`config.mk`:
```
export PLATFORM = asap7
export DESIGN_NAME = alu_result_fifo_flat
export DESIGN_NICKNAME = d
export VERILOG_FILES = /design/src/rtl/alu_result_fifo_if.sv /design/src/rtl/alu_result_fifo.sv /design/src/flat_wrapper.sv
export SDC_FILE = /design/constraint.sdc
export NUM_CORES = 1
export LEC_CHECK = 0
export BUFFER_PORTS_ARGS = -buffer_cell BUFx3_ASAP7_75t_R
export CORE_MARGIN = 1
export CORE_UTILIZATION = 53
export CORNER = BC
export CTS_CLUSTER_DIAMETER = 15
export DETAILED_ROUTE_END_ITERATION = 10
export PLACE_DENSITY_LB_ADDON = 0.2
export SLEW_MARGIN = 20
export SYNTH_ARGS = -nofsm -noshare
export SYNTH_HDL_FRONTEND = slang
export SYNTH_SLANG_ARGS = --single-unit
```
`constraint.sdc`:
```
# times in ps, capacitances in fF
create_clock -name clk -period 160 [get_ports clk]
set_input_delay 0 -clock clk [delete_from_list [all_inputs] [get_ports clk]]
set_output_delay 0 -clock clk [all_outputs]
set_load 2 [all_outputs]
```
`src/rtl/alu_result_fifo_if.sv`:
```
// Handshake bundle between the ALU, the result FIFO and the writeback consumer.
// ALU_RESFIFO_OPCODE_EN adds the in_opcode/out_opcode fields.
interface alu_result_fifo_if #(
   parameter int WIDTH = 8
`ifdef ALU_RESFIFO_OPCODE_EN
   ,
   parameter int OPW = 3
`endif
);

   logic             in_valid;
   logic             in_ready;
   logic [WIDTH-1:0] in_y;
   logic             in_carry;
   logic             in_zero;
   logic             in_overflow;

   logic             out_valid;
   logic             out_ready;
   logic [WIDTH-1:0] out_y;
   logic             out_carry;
   logic             out_zero;
   logic             out_overflow;

`ifdef ALU_RESFIFO_OPCODE_EN
   logic [OPW-1:0]   in_opcode;
   logic [OPW-1:0]   out_opcode;

   // master: the producer/consumer environment; slave: the FIFO itself
   modport master (
      output in_valid, in_y, in_carry, in_zero, in_overflow, in_opcode, out_ready,
      input  in_ready, out_valid, out_y, out_carry, out_zero, out_overflow, out_opcode
   );

   modport slave (
      input  in_valid, in_y, in_carry, in_zero, in_overflow, in_opcode, out_ready,
      output in_ready, out_valid, out_y, out_carry, out_zero, out_overflow, out_opcode
   );
`else
   modport master (
      output in_valid, in_y, in_carry, in_zero, in_overflow, out_ready,
      input  in_ready, out_valid, out_y, out_carry, out_zero, out_overflow
   );

   modport slave (
      input  in_valid, in_y, in_carry, in_zero, in_overflow, out_ready,
      output in_ready, out_valid, out_y, out_carry, out_zero, out_overflow
   );
`endif

endinterface

```
`src/rtl/alu_result_fifo.sv`:
```
// First-word-fall-through FIFO for ALU result words with sticky carry/overflow status.
// Define ALU_RESFIFO_OPCODE_EN to also carry the producing opcode with each entry.
module alu_result_fifo #(
   parameter int WIDTH      = 8,
   parameter int OPW        = 3,
   parameter int FIFO_DEPTH = 4
) (
   input  logic                          clk,
   input  logic                          rst,
   alu_result_fifo_if.slave              bus,
   output logic [$clog2(FIFO_DEPTH):0]   count,
   output logic                          full,
   output logic                          empty,
   input  logic                          sticky_clr,
   output logic                          sticky_carry,
   output logic                          sticky_overflow
);

   localparam int PTR_W = $clog2(FIFO_DEPTH);
   localparam int CNT_W = PTR_W + 1;

   // Elaboration-time guard: pointer wrap relies on a power-of-two depth.
   if (FIFO_DEPTH < 2 || (FIFO_DEPTH & (FIFO_DEPTH - 1)) != 0 || OPW < 1 || WIDTH < 1)
   begin : g_bad_params
      $error("alu_result_fifo: FIFO_DEPTH must be a power of two >= 2, OPW and WIDTH >= 1");
   end

   typedef struct packed {
`ifdef ALU_RESFIFO_OPCODE_EN
      logic [OPW-1:0]   opcode;
`endif
      logic [WIDTH-1:0] y;
      logic             carry;
      logic             zero;
      logic             overflow;
   } entry_t;

   entry_t           mem_q [FIFO_DEPTH];
   entry_t           mem_d [FIFO_DEPTH];
   logic [PTR_W-1:0] wr_ptr_q, wr_ptr_d;
   logic [PTR_W-1:0] rd_ptr_q, rd_ptr_d;
   logic [CNT_W-1:0] count_q, count_d;
   logic             sticky_carry_q, sticky_carry_d;
   logic             sticky_overflow_q, sticky_overflow_d;

   logic   full_w;
   logic   empty_w;
   logic   push;
   logic   pop;
   entry_t entry_in;
   entry_t head;

   assign full_w  = (count_q == CNT_W'(FIFO_DEPTH));
   assign empty_w = (count_q == '0);

   // in_ready never looks at out_ready, so a full FIFO refuses a push even while popping.
   assign push = bus.in_valid && !full_w;
   assign pop  = bus.out_ready && !empty_w;

   always_comb begin
      entry_in          = '0;
      entry_in.y        = bus.in_y;
      entry_in.carry    = bus.in_carry;
      entry_in.zero     = bus.in_zero;
      entry_in.overflow = bus.in_overflow;
`ifdef ALU_RESFIFO_OPCODE_EN
      entry_in.opcode   = bus.in_opcode;
`endif
   end

   always_comb begin
      mem_d             = mem_q;
      wr_ptr_d          = wr_ptr_q;
      rd_ptr_d          = rd_ptr_q;
      count_d           = count_q;
      sticky_carry_d    = sticky_clr ? 1'b0 : sticky_carry_q;
      sticky_overflow_d = sticky_clr ? 1'b0 : sticky_overflow_q;

      if (push) begin
         mem_d[wr_ptr_q]   = entry_in;
         wr_ptr_d          = wr_ptr_q + PTR_W'(1);
         sticky_carry_d    = sticky_carry_d | bus.in_carry;
         sticky_overflow_d = sticky_overflow_d | bus.in_overflow;
      end

      if (pop) begin
         rd_ptr_d = rd_ptr_q + PTR_W'(1);
      end

      case ({push, pop})
         2'b10:   count_d = count_q + CNT_W'(1);
         2'b01:   count_d = count_q - CNT_W'(1);
         default: count_d = count_q;
      endcase
   end

   // Storage is left untouched by reset; count==0 already hides stale entries.
   always_ff @(posedge clk) begin
      if (rst) begin
         wr_ptr_q          <= '0;
         rd_ptr_q          <= '0;
         count_q           <= '0;
         sticky_carry_q    <= 1'b0;
         sticky_overflow_q <= 1'b0;
      end else begin
         mem_q             <= mem_d;
         wr_ptr_q          <= wr_ptr_d;
         rd_ptr_q          <= rd_ptr_d;
         count_q           <= count_d;
         sticky_carry_q    <= sticky_carry_d;
         sticky_overflow_q <= sticky_overflow_d;
      end
   end

   assign head = mem_q[rd_ptr_q];

   assign bus.in_ready     = !full_w;
   assign bus.out_valid    = !empty_w;
   assign bus.out_y        = empty_w ? '0 : head.y;
   assign bus.out_carry    = !empty_w && head.carry;
   assign bus.out_zero     = !empty_w && head.zero;
   assign bus.out_overflow = !empty_w && head.overflow;
`ifdef ALU_RESFIFO_OPCODE_EN
   assign bus.out_opcode   = empty_w ? '0 : head.opcode;
`endif

   assign count           = count_q;
   assign full            = full_w;
   assign empty           = empty_w;
   assign sticky_carry    = sticky_carry_q;
   assign sticky_overflow = sticky_overflow_q;

endmodule

```
`src/flat_wrapper.sv`:
```
// flat-port wrapper written by rule: the top's interface ports become plain ports
module alu_result_fifo_flat 
#(
   parameter int WIDTH      = 8,
   parameter int OPW        = 3,
   parameter int FIFO_DEPTH = 4
)
  (clk, rst, count, full, empty, sticky_clr, sticky_carry, sticky_overflow, bus_in_valid, bus_in_y, bus_in_carry, bus_in_zero, bus_in_overflow, bus_out_ready, bus_in_ready, bus_out_valid, bus_out_y, bus_out_carry, bus_out_zero, bus_out_overflow);
  alu_result_fifo_if #(.WIDTH(WIDTH)) bus_i ();
  input  logic clk;
  input  logic rst;
  output logic [$clog2(FIFO_DEPTH):0] count;
  output logic full;
  output logic empty;
  input  logic sticky_clr;
  output logic sticky_carry;
  output logic sticky_overflow;
  input wire logic [$bits(bus_i.in_valid)-1:0] bus_in_valid;
  input wire logic [$bits(bus_i.in_y)-1:0] bus_in_y;
  input wire logic [$bits(bus_i.in_carry)-1:0] bus_in_carry;
  input wire logic [$bits(bus_i.in_zero)-1:0] bus_in_zero;
  input wire logic [$bits(bus_i.in_overflow)-1:0] bus_in_overflow;
  input wire logic [$bits(bus_i.out_ready)-1:0] bus_out_ready;
  output wire logic [$bits(bus_i.in_ready)-1:0] bus_in_ready;
  output wire logic [$bits(bus_i.out_valid)-1:0] bus_out_valid;
  output wire logic [$bits(bus_i.out_y)-1:0] bus_out_y;
  output wire logic [$bits(bus_i.out_carry)-1:0] bus_out_carry;
  output wire logic [$bits(bus_i.out_zero)-1:0] bus_out_zero;
  output wire logic [$bits(bus_i.out_overflow)-1:0] bus_out_overflow;
  assign bus_i.in_valid = bus_in_valid;
  assign bus_i.in_y = bus_in_y;
  assign bus_i.in_carry = bus_in_carry;
  assign bus_i.in_zero = bus_in_zero;
  assign bus_i.in_overflow = bus_in_overflow;
  assign bus_i.out_ready = bus_out_ready;
  assign bus_in_ready = bus_i.in_ready;
  assign bus_out_valid = bus_i.out_valid;
  assign bus_out_y = bus_i.out_y;
  assign bus_out_carry = bus_i.out_carry;
  assign bus_out_zero = bus_i.out_zero;
  assign bus_out_overflow = bus_i.out_overflow;
  alu_result_fifo #(.WIDTH(WIDTH), .OPW(OPW), .FIFO_DEPTH(FIFO_DEPTH)) u_core (.clk(clk), .rst(rst), .bus(bus_i), .count(count), .full(full), .empty(empty), .sticky_clr(sticky_clr), .sticky_carry(sticky_carry), .sticky_overflow(sticky_overflow));
endmodule
```
==> flow_metrics.env, run 1 <==
export IMPL_holdPathStages=5
export IMPL_fin_crit_sh_pct=118
export IMPL_rows=31
export IMPL_gp_congestion=0.532
export IMPL_regArea_sq_um=15.5
export IMPL_synth_area_per_cell_sq_um=0.122
export IMPL_drcViolationCount=0
export IMPL_n_antenna_cell=0
export IMPL_cp_depth=5
export IMPL_drive_gt1_share_pct=51.0
export IMPL_synthesis_instances=321
export IMPL_synth_top_area_share_pct=39.3
export IMPL_postRouteAntennaNets=0
export IMPL_dp_hpwl_um=537
export IMPL_clockBufferDepth=2
export IMPL_synth_fp_nets=337
export IMPL_final_cell_area_sq_um=49.6
export IMPL_nFillCells=388
export IMPL_synth_cell_area_sq_um=39.3
export IMPL_path_max_fanout=24
export IMPL_drv_cap=0
export IMPL_worstMarginPinSlew_ps=42.4
export IMPL_netlist_top_cells_count="INVx1 (56), DFFHQNx1 (53), AND3x1 (45), AO21x2 (28)"
export IMPL_cts_reportedPaths_clkPinSlew_ps=35
export IMPL_path_buf_inv=2
export IMPL_clock_sinks=53
export IMPL_drt_iter0_drc=71
export IMPL_finalCriticalPeriod_ps=189
export IMPL_syn2layout_area_growth_pct=26.1
export IMPL_placed_area_sq_um=43.7
export IMPL_cpLargestDelayFamily="flip-flops"
export IMPL_whs_endpoint="u_core.mem_q[7]"
export IMPL_max_stage_delay_ps=52
export IMPL_ys_async_sr_fraction_pct=0
export IMPL_r2r_setup_slack_ps=-2
export IMPL_synth_top_cell_by_area="DFFHQNx1"
export IMPL_drt_vias_per_instance=6.58
export IMPL_cp_end_kind="primary output"
export IMPL_fin_ws_ps=-29.0
export IMPL_drt_pass1_iter_count=3
export IMPL_rsz0062_at_grt="yes"
export IMPL_p_per_area_mw_per_mm2=32100
export IMPL_die_w_um=10.6
export IMPL_worstSetupStartpointType="flip-flop"
export IMPL_pin_count=36
export IMPL_hp_class="input port to flip-flop"
export IMPL_die_area_sq_um=113
export IMPL_ys_warn_count=1
export IMPL_multiInputGateArea_sq_um=18.6
export IMPL_grt_max_degree=25
export IMPL_nets=429
export IMPL_die_y_um=10.6
export IMPL_slew_headroom_pct=86.8
export IMPL_critical_path_class="flip-flop to primary output"
export IMPL_power_mw=1.59
export IMPL_hold_ws_ps=2.41
export IMPL_synth_area_leaders="DFFHQNx1 (39%), AND3x1 (10%), OA211x2 (7.4%)"
export IMPL_cp_arrival_ps=189
export IMPL_gr_total_overflow=0
export IMPL_synth_distinct_cells=34
export IMPL_cts_root_buf="BUFx2"
export IMPL_ys_flop_type="DFFHQNx1"
export IMPL_ys_ff_latch=53
export IMPL_grt_first_pass_wirelength_mm=1.31
export IMPL_core_sq_um=71.4
export IMPL_htreeDepth=2
export IMPL_worst_path_max_delay_cell="DFFHQNx2"
export IMPL_finalWirelength_um=850
export IMPL_max_freq_mhz=5290
export IMPL_numCtsBuffers=5
export IMPL_avgRoutedWirePerCell_um=1.79
export IMPL_via_count=3130
export IMPL_r2r_end="u_core.mem_q[16]"
export IMPL_grt_pass1_vias=2869
export IMPL_yosysSeqAreaShare_pct=39.3
export IMPL_slew_viol_final=0
export IMPL_hold_viol=0
export IMPL_post_place_ws_ps=-1.07
export IMPL_ir_worst_vdd_uv=7280
export IMPL_cts_tree="done"
export IMPL_cp_required_ps=160
export IMPL_start_util_pct=55.0
export IMPL_hold_path_startpoint="bus_in_y[4]"
export IMPL_io_buffers=35
export IMPL_r2r_cells=7
export IMPL_violations="setup timing"
export IMPL_reg2reg_from="u_core.count[1]"
export IMPL_clock_skew_ps=4.80
export IMPL_synth_most_common_cell="INVx1"
export IMPL_clkLatencyLatePin_ps=43
export IMPL_grt_use_total_pct=9.13
export IMPL_static_leakage_power_nw=33.3
export IMPL_outcome="finished with violations"
export IMPL_crit_chain="BUFx6f -> NAND2x1 -> OA211x2 -> OA21x2 -> BUFx3"
export IMPL_setup_viol=19
export IMPL_final_core_util_pct=69.4
## worst reg2reg max path: stages, from the launching register on
cell,delay (ps)
DFFHQNx1,43
BUFx3,17
NAND2x2,11
OA21x2,21
BUFx6f,16
BUFx6f,14
AND3x1,20
AO21x2,13
## worst max-delay path by stage
stage | from | endpoint | slack (ps)
3_5_place_dp | u_core.count[1] | u_core.mem_q[34] | -1
4_1_cts | u_core.rd_ptr_q[1] | bus_out_y[5] | -25
6_report | u_core.rd_ptr_q[1] | bus_out_y[5] | -29
2_1_floorplan | u_core.count[0] | u_core.mem_q[33] | 3
3_3_place_gp | u_core.count[1] | u_core.mem_q[41] | 1
5_1_grt | u_core.rd_ptr_q[1] | bus_out_y[5] | -33
## state kept, by name (all words and copies together) (netlist names)
name,flops
u_core.sticky_carry,1
u_core.wr_ptr_q,2
u_core.count,3
u_core.rd_ptr_q,2
u_core.sticky_overflow,1
u_core.mem_q,44
## layer usage
layer	wire, um	global-route usage, %
M4	105	3.12
M7	0	0
M2	297	20.4
M5	22	2.27
M6	0	0
M3	424	18.6
## per-stage QoR
stage,TNS (ps),cells
final,-289,476
after global routing,-448,476
after CTS,-259,466
after detailed placement,-9.60,416
after global placement,0,416
after floorplan,0,321
## final cells by class
cell class	instances	area share [%]
repair buffers	110	20.9
inverters	58	5.35
well taps	62	3.65
clock buffers	7	1.12
multi-input cells	185	37.6
flip-flops and latches	53	31.2
clock inverters	1	0.147
## what timing repair did
item	in CTS	in global routing
pin swaps	1	23
hold buffers	33	1
setup buffers	9	7
hold endpoints to repair	53	1
gates resized for setup	9	23
setup endpoints to repair	24	51
cloned	0	4
## report_power, final
part / internal (mW) / total [mW] / switching (mW)
Clock: 0.0695 / 0.229 / 0.160
Combinational: 0.333 / 0.568 / 0.236
Sequential: 0.727 / 0.793 / 0.0660
## layout by cell type, fill, tap and decap left out, types with 6 or more instances in the layout
master / n
OA21x2: 14
AND3x1: 45
AND2x2: 6
OA211x2: 25
DFFHQNx1: 51
INVx1: 53
AO21x1: 18
BUFx3: 57
NAND2x1: 24
AO21x2: 28
BUFx2: 40
BUFx6f: 18
## kinds of logic (layout without fill, tap and decap cells)
group / count (synthesis) / count (layout) / share of synthesized area, %
DFF: 53 / 53 / 39.3
xor gates and xnor gates: 4 / 4 / 1.67
buffers and inverters: 84 / 176 / 14.2
AOI/OAI and AO/OA: 90 / 90 / 23.9
and+or+nand+nor: 90 / 91 / 21.0
Note: power is estimated with default switching activity, not from simulation.
==> run 2, diff against run 1 <==
--- a/config.mk
+++ b/config.mk
@@ -7,7 +7,7 @@
 export LEC_CHECK = 0
 export BUFFER_PORTS_ARGS = -buffer_cell BUFx3_ASAP7_75t_R
 export CORE_MARGIN = 1
-export CORE_UTILIZATION = 53
+export CORE_UTILIZATION = 50
 export CORNER = BC
 export CTS_CLUSTER_DIAMETER = 15
 export DETAILED_ROUTE_END_ITERATION = 10
==> flow_metrics.env, run 2 (synthesized netlist as in run 1, its figures left out) <==
export IMPL_slew_headroom_pct=87.0
export IMPL_path_buf_inv=2
export IMPL_cts_tree="done"
export IMPL_nets=423
export IMPL_cts_root_buf="BUFx2"
export IMPL_worstMarginPinSlew_ps=41.6
export IMPL_gr_total_overflow=0
export IMPL_pin_count=36
export IMPL_final_cell_mix="INVx1 (54), BUFx3 (54), DFFHQNx1 (52)"
export IMPL_drt_pass1_iter_count=4
export IMPL_avgRoutedWirePerCell_um=1.71
export IMPL_grt_pass1_vias=2713
export IMPL_drt_vias_per_instance=6.26
export IMPL_regMostFlops="u_core.mem_q"
export IMPL_gp_congestion=0.546
export IMPL_cpLargestDelayFamily="flip-flops"
export IMPL_cp_end_kind="primary output"
export IMPL_largest_register_ff_count=44
export IMPL_die_y_um=10.9
export IMPL_slew_viol_final=0
export IMPL_drt_iter0_drc=85
export IMPL_cp_required_ps=160
export IMPL_startpoint="u_core.rd_ptr_q[1]"
export IMPL_rows=32
export IMPL_worstSetupStartpointType="flip-flop"
export IMPL_syn2layout_area_growth_pct=24.7
export IMPL_post_place_ws_ps=1.27
export IMPL_io_buffers=35
export IMPL_max_freq_mhz=5280
export IMPL_static_leakage_power_nw=32.6
export IMPL_hp_class="input port to flip-flop"
export IMPL_ir_worst_vdd_uv=7380
export IMPL_nFillCells=422
export IMPL_drv_cap=0
export IMPL_fin_crit_sh_pct=118
export IMPL_hold_viol=0
export IMPL_setup_viol=38
export IMPL_p_per_area_mw_per_mm2=32900
export IMPL_start_util_pct=51.7
export IMPL_rsz0062_at_grt="yes"
export IMPL_die_area_sq_um=118
export IMPL_max_stage_delay_ps=49
export IMPL_finalWirelength_um=809
export IMPL_core_sq_um=76.0
export IMPL_reg2reg_from="u_core.count[1]"
export IMPL_n_antenna_cell=0
export IMPL_clock_skew_ps=4.38
export IMPL_multiInputGateArea_sq_um=18.6
export IMPL_drcViolationCount=0
export IMPL_crit_chain="BUFx10 -> NAND2x1 -> OA211x2 -> OA21x2 -> BUFx3"
export IMPL_setup_tns_ps=-408
export IMPL_clkLatencyLatePin_ps=44
export IMPL_regArea_sq_um=15.5
export IMPL_die_w_um=10.9
export IMPL_grt_max_degree=26
export IMPL_worst_path_max_delay_cell="DFFHQNx1"
export IMPL_hold_path_startpoint="rst"
export IMPL_clock_sinks=53
export IMPL_grt_first_pass_wirelength_mm=1.31
export IMPL_cp_arrival_ps=189
export IMPL_hold_ws_ps=0.783
export IMPL_placed_area_sq_um=43.7
export IMPL_grt_use_total_pct=8.48
export IMPL_finalCriticalPeriod_ps=189
export IMPL_fin_ws_ps=-29.4
export IMPL_dp_hpwl_um=538
export IMPL_htreeDepth=2
export IMPL_path_max_fanout=25
export IMPL_violations="setup timing"
export IMPL_critical_path_class="flip-flop to primary output"
export IMPL_via_count=2955
export IMPL_drive_gt1_share_pct=50.2
export IMPL_numCtsBuffers=5
export IMPL_cts_reportedPaths_clkPinSlew_ps=37
export IMPL_outcome="finished with violations"
export IMPL_power_mw=1.61
export IMPL_final_cell_area_sq_um=49.0
export IMPL_clockBufferDepth=2
export IMPL_postRouteAntennaNets=0
[run 2: changes by cell type in the layout (fill, tap and decap cells not counted), sizes merged]
cell / previous run / this run
BUF: 117 / 111
INV: 59 / 60
NAND2: 28 / 27
[run 2: final cells by class]
class | instances | area share, %
multi-input combinational | 184 | 38.0
sequential | 53 | 31.6
timing repair buffer | 105 | 19.8
inverter | 58 | 5.38
tap | 64 | 3.81
clock buffer | 6 | 1.22
clock inverter | 2 | 0.297
[run 2: path summary, 6_finish.rpt]
check,slack [ps],endpoint,cells after the start
max reg2reg,-7,u_core.mem_q[13],6
min reg2reg,47,u_core.mem_q[6],2
min,0.8,u_core.count[0],5
max,-29,bus_out_y[4],5
[run 2: worst min-delay path, stage by stage]
cell and delay [ps]:
BUFx2 10, BUFx2 11, BUFx3 12, BUFx2 17, AOI21x1 8
[run 2: metrics by stage]
stage	utilization [%]	instances
finish	64.5	472
global route	64.5	472
CTS	63.2	466
detailed placement	57.5	419
global placement	57.5	419
floorplan	-	321
[run 2: repair_timing]
item / in CTS / in global routing
cloned: 0 / 1
endpoints found under the hold margin: 53 / 4
hold buffers: 33 / 3
pin swaps: 2 / 11
resized for setup: 17 / 13
setup buffers: 6 / 2
endpoints found under the setup margin: 14 / 53
[run 2: report_power, final]
group          total (mW)  internal, mW  leakage [nW]  switching, mW
Clock               0.265        0.0936         0.544          0.171
Sequential          0.791         0.727          8.48         0.0639
Combinational       0.559         0.327          23.6          0.232
[run 2: layer usage]
metal	vias to the layer above	part of all wire, %	routed length [um]	global-route usage (%)
M7	-	0	0	0
M1	1227	-	-	-
M6	0	0	0	0
M5	0	2.3	19	1.88
M3	168	49	397	17.4
M2	1538	40	320	19.5
M4	22	8.8	71	2.27
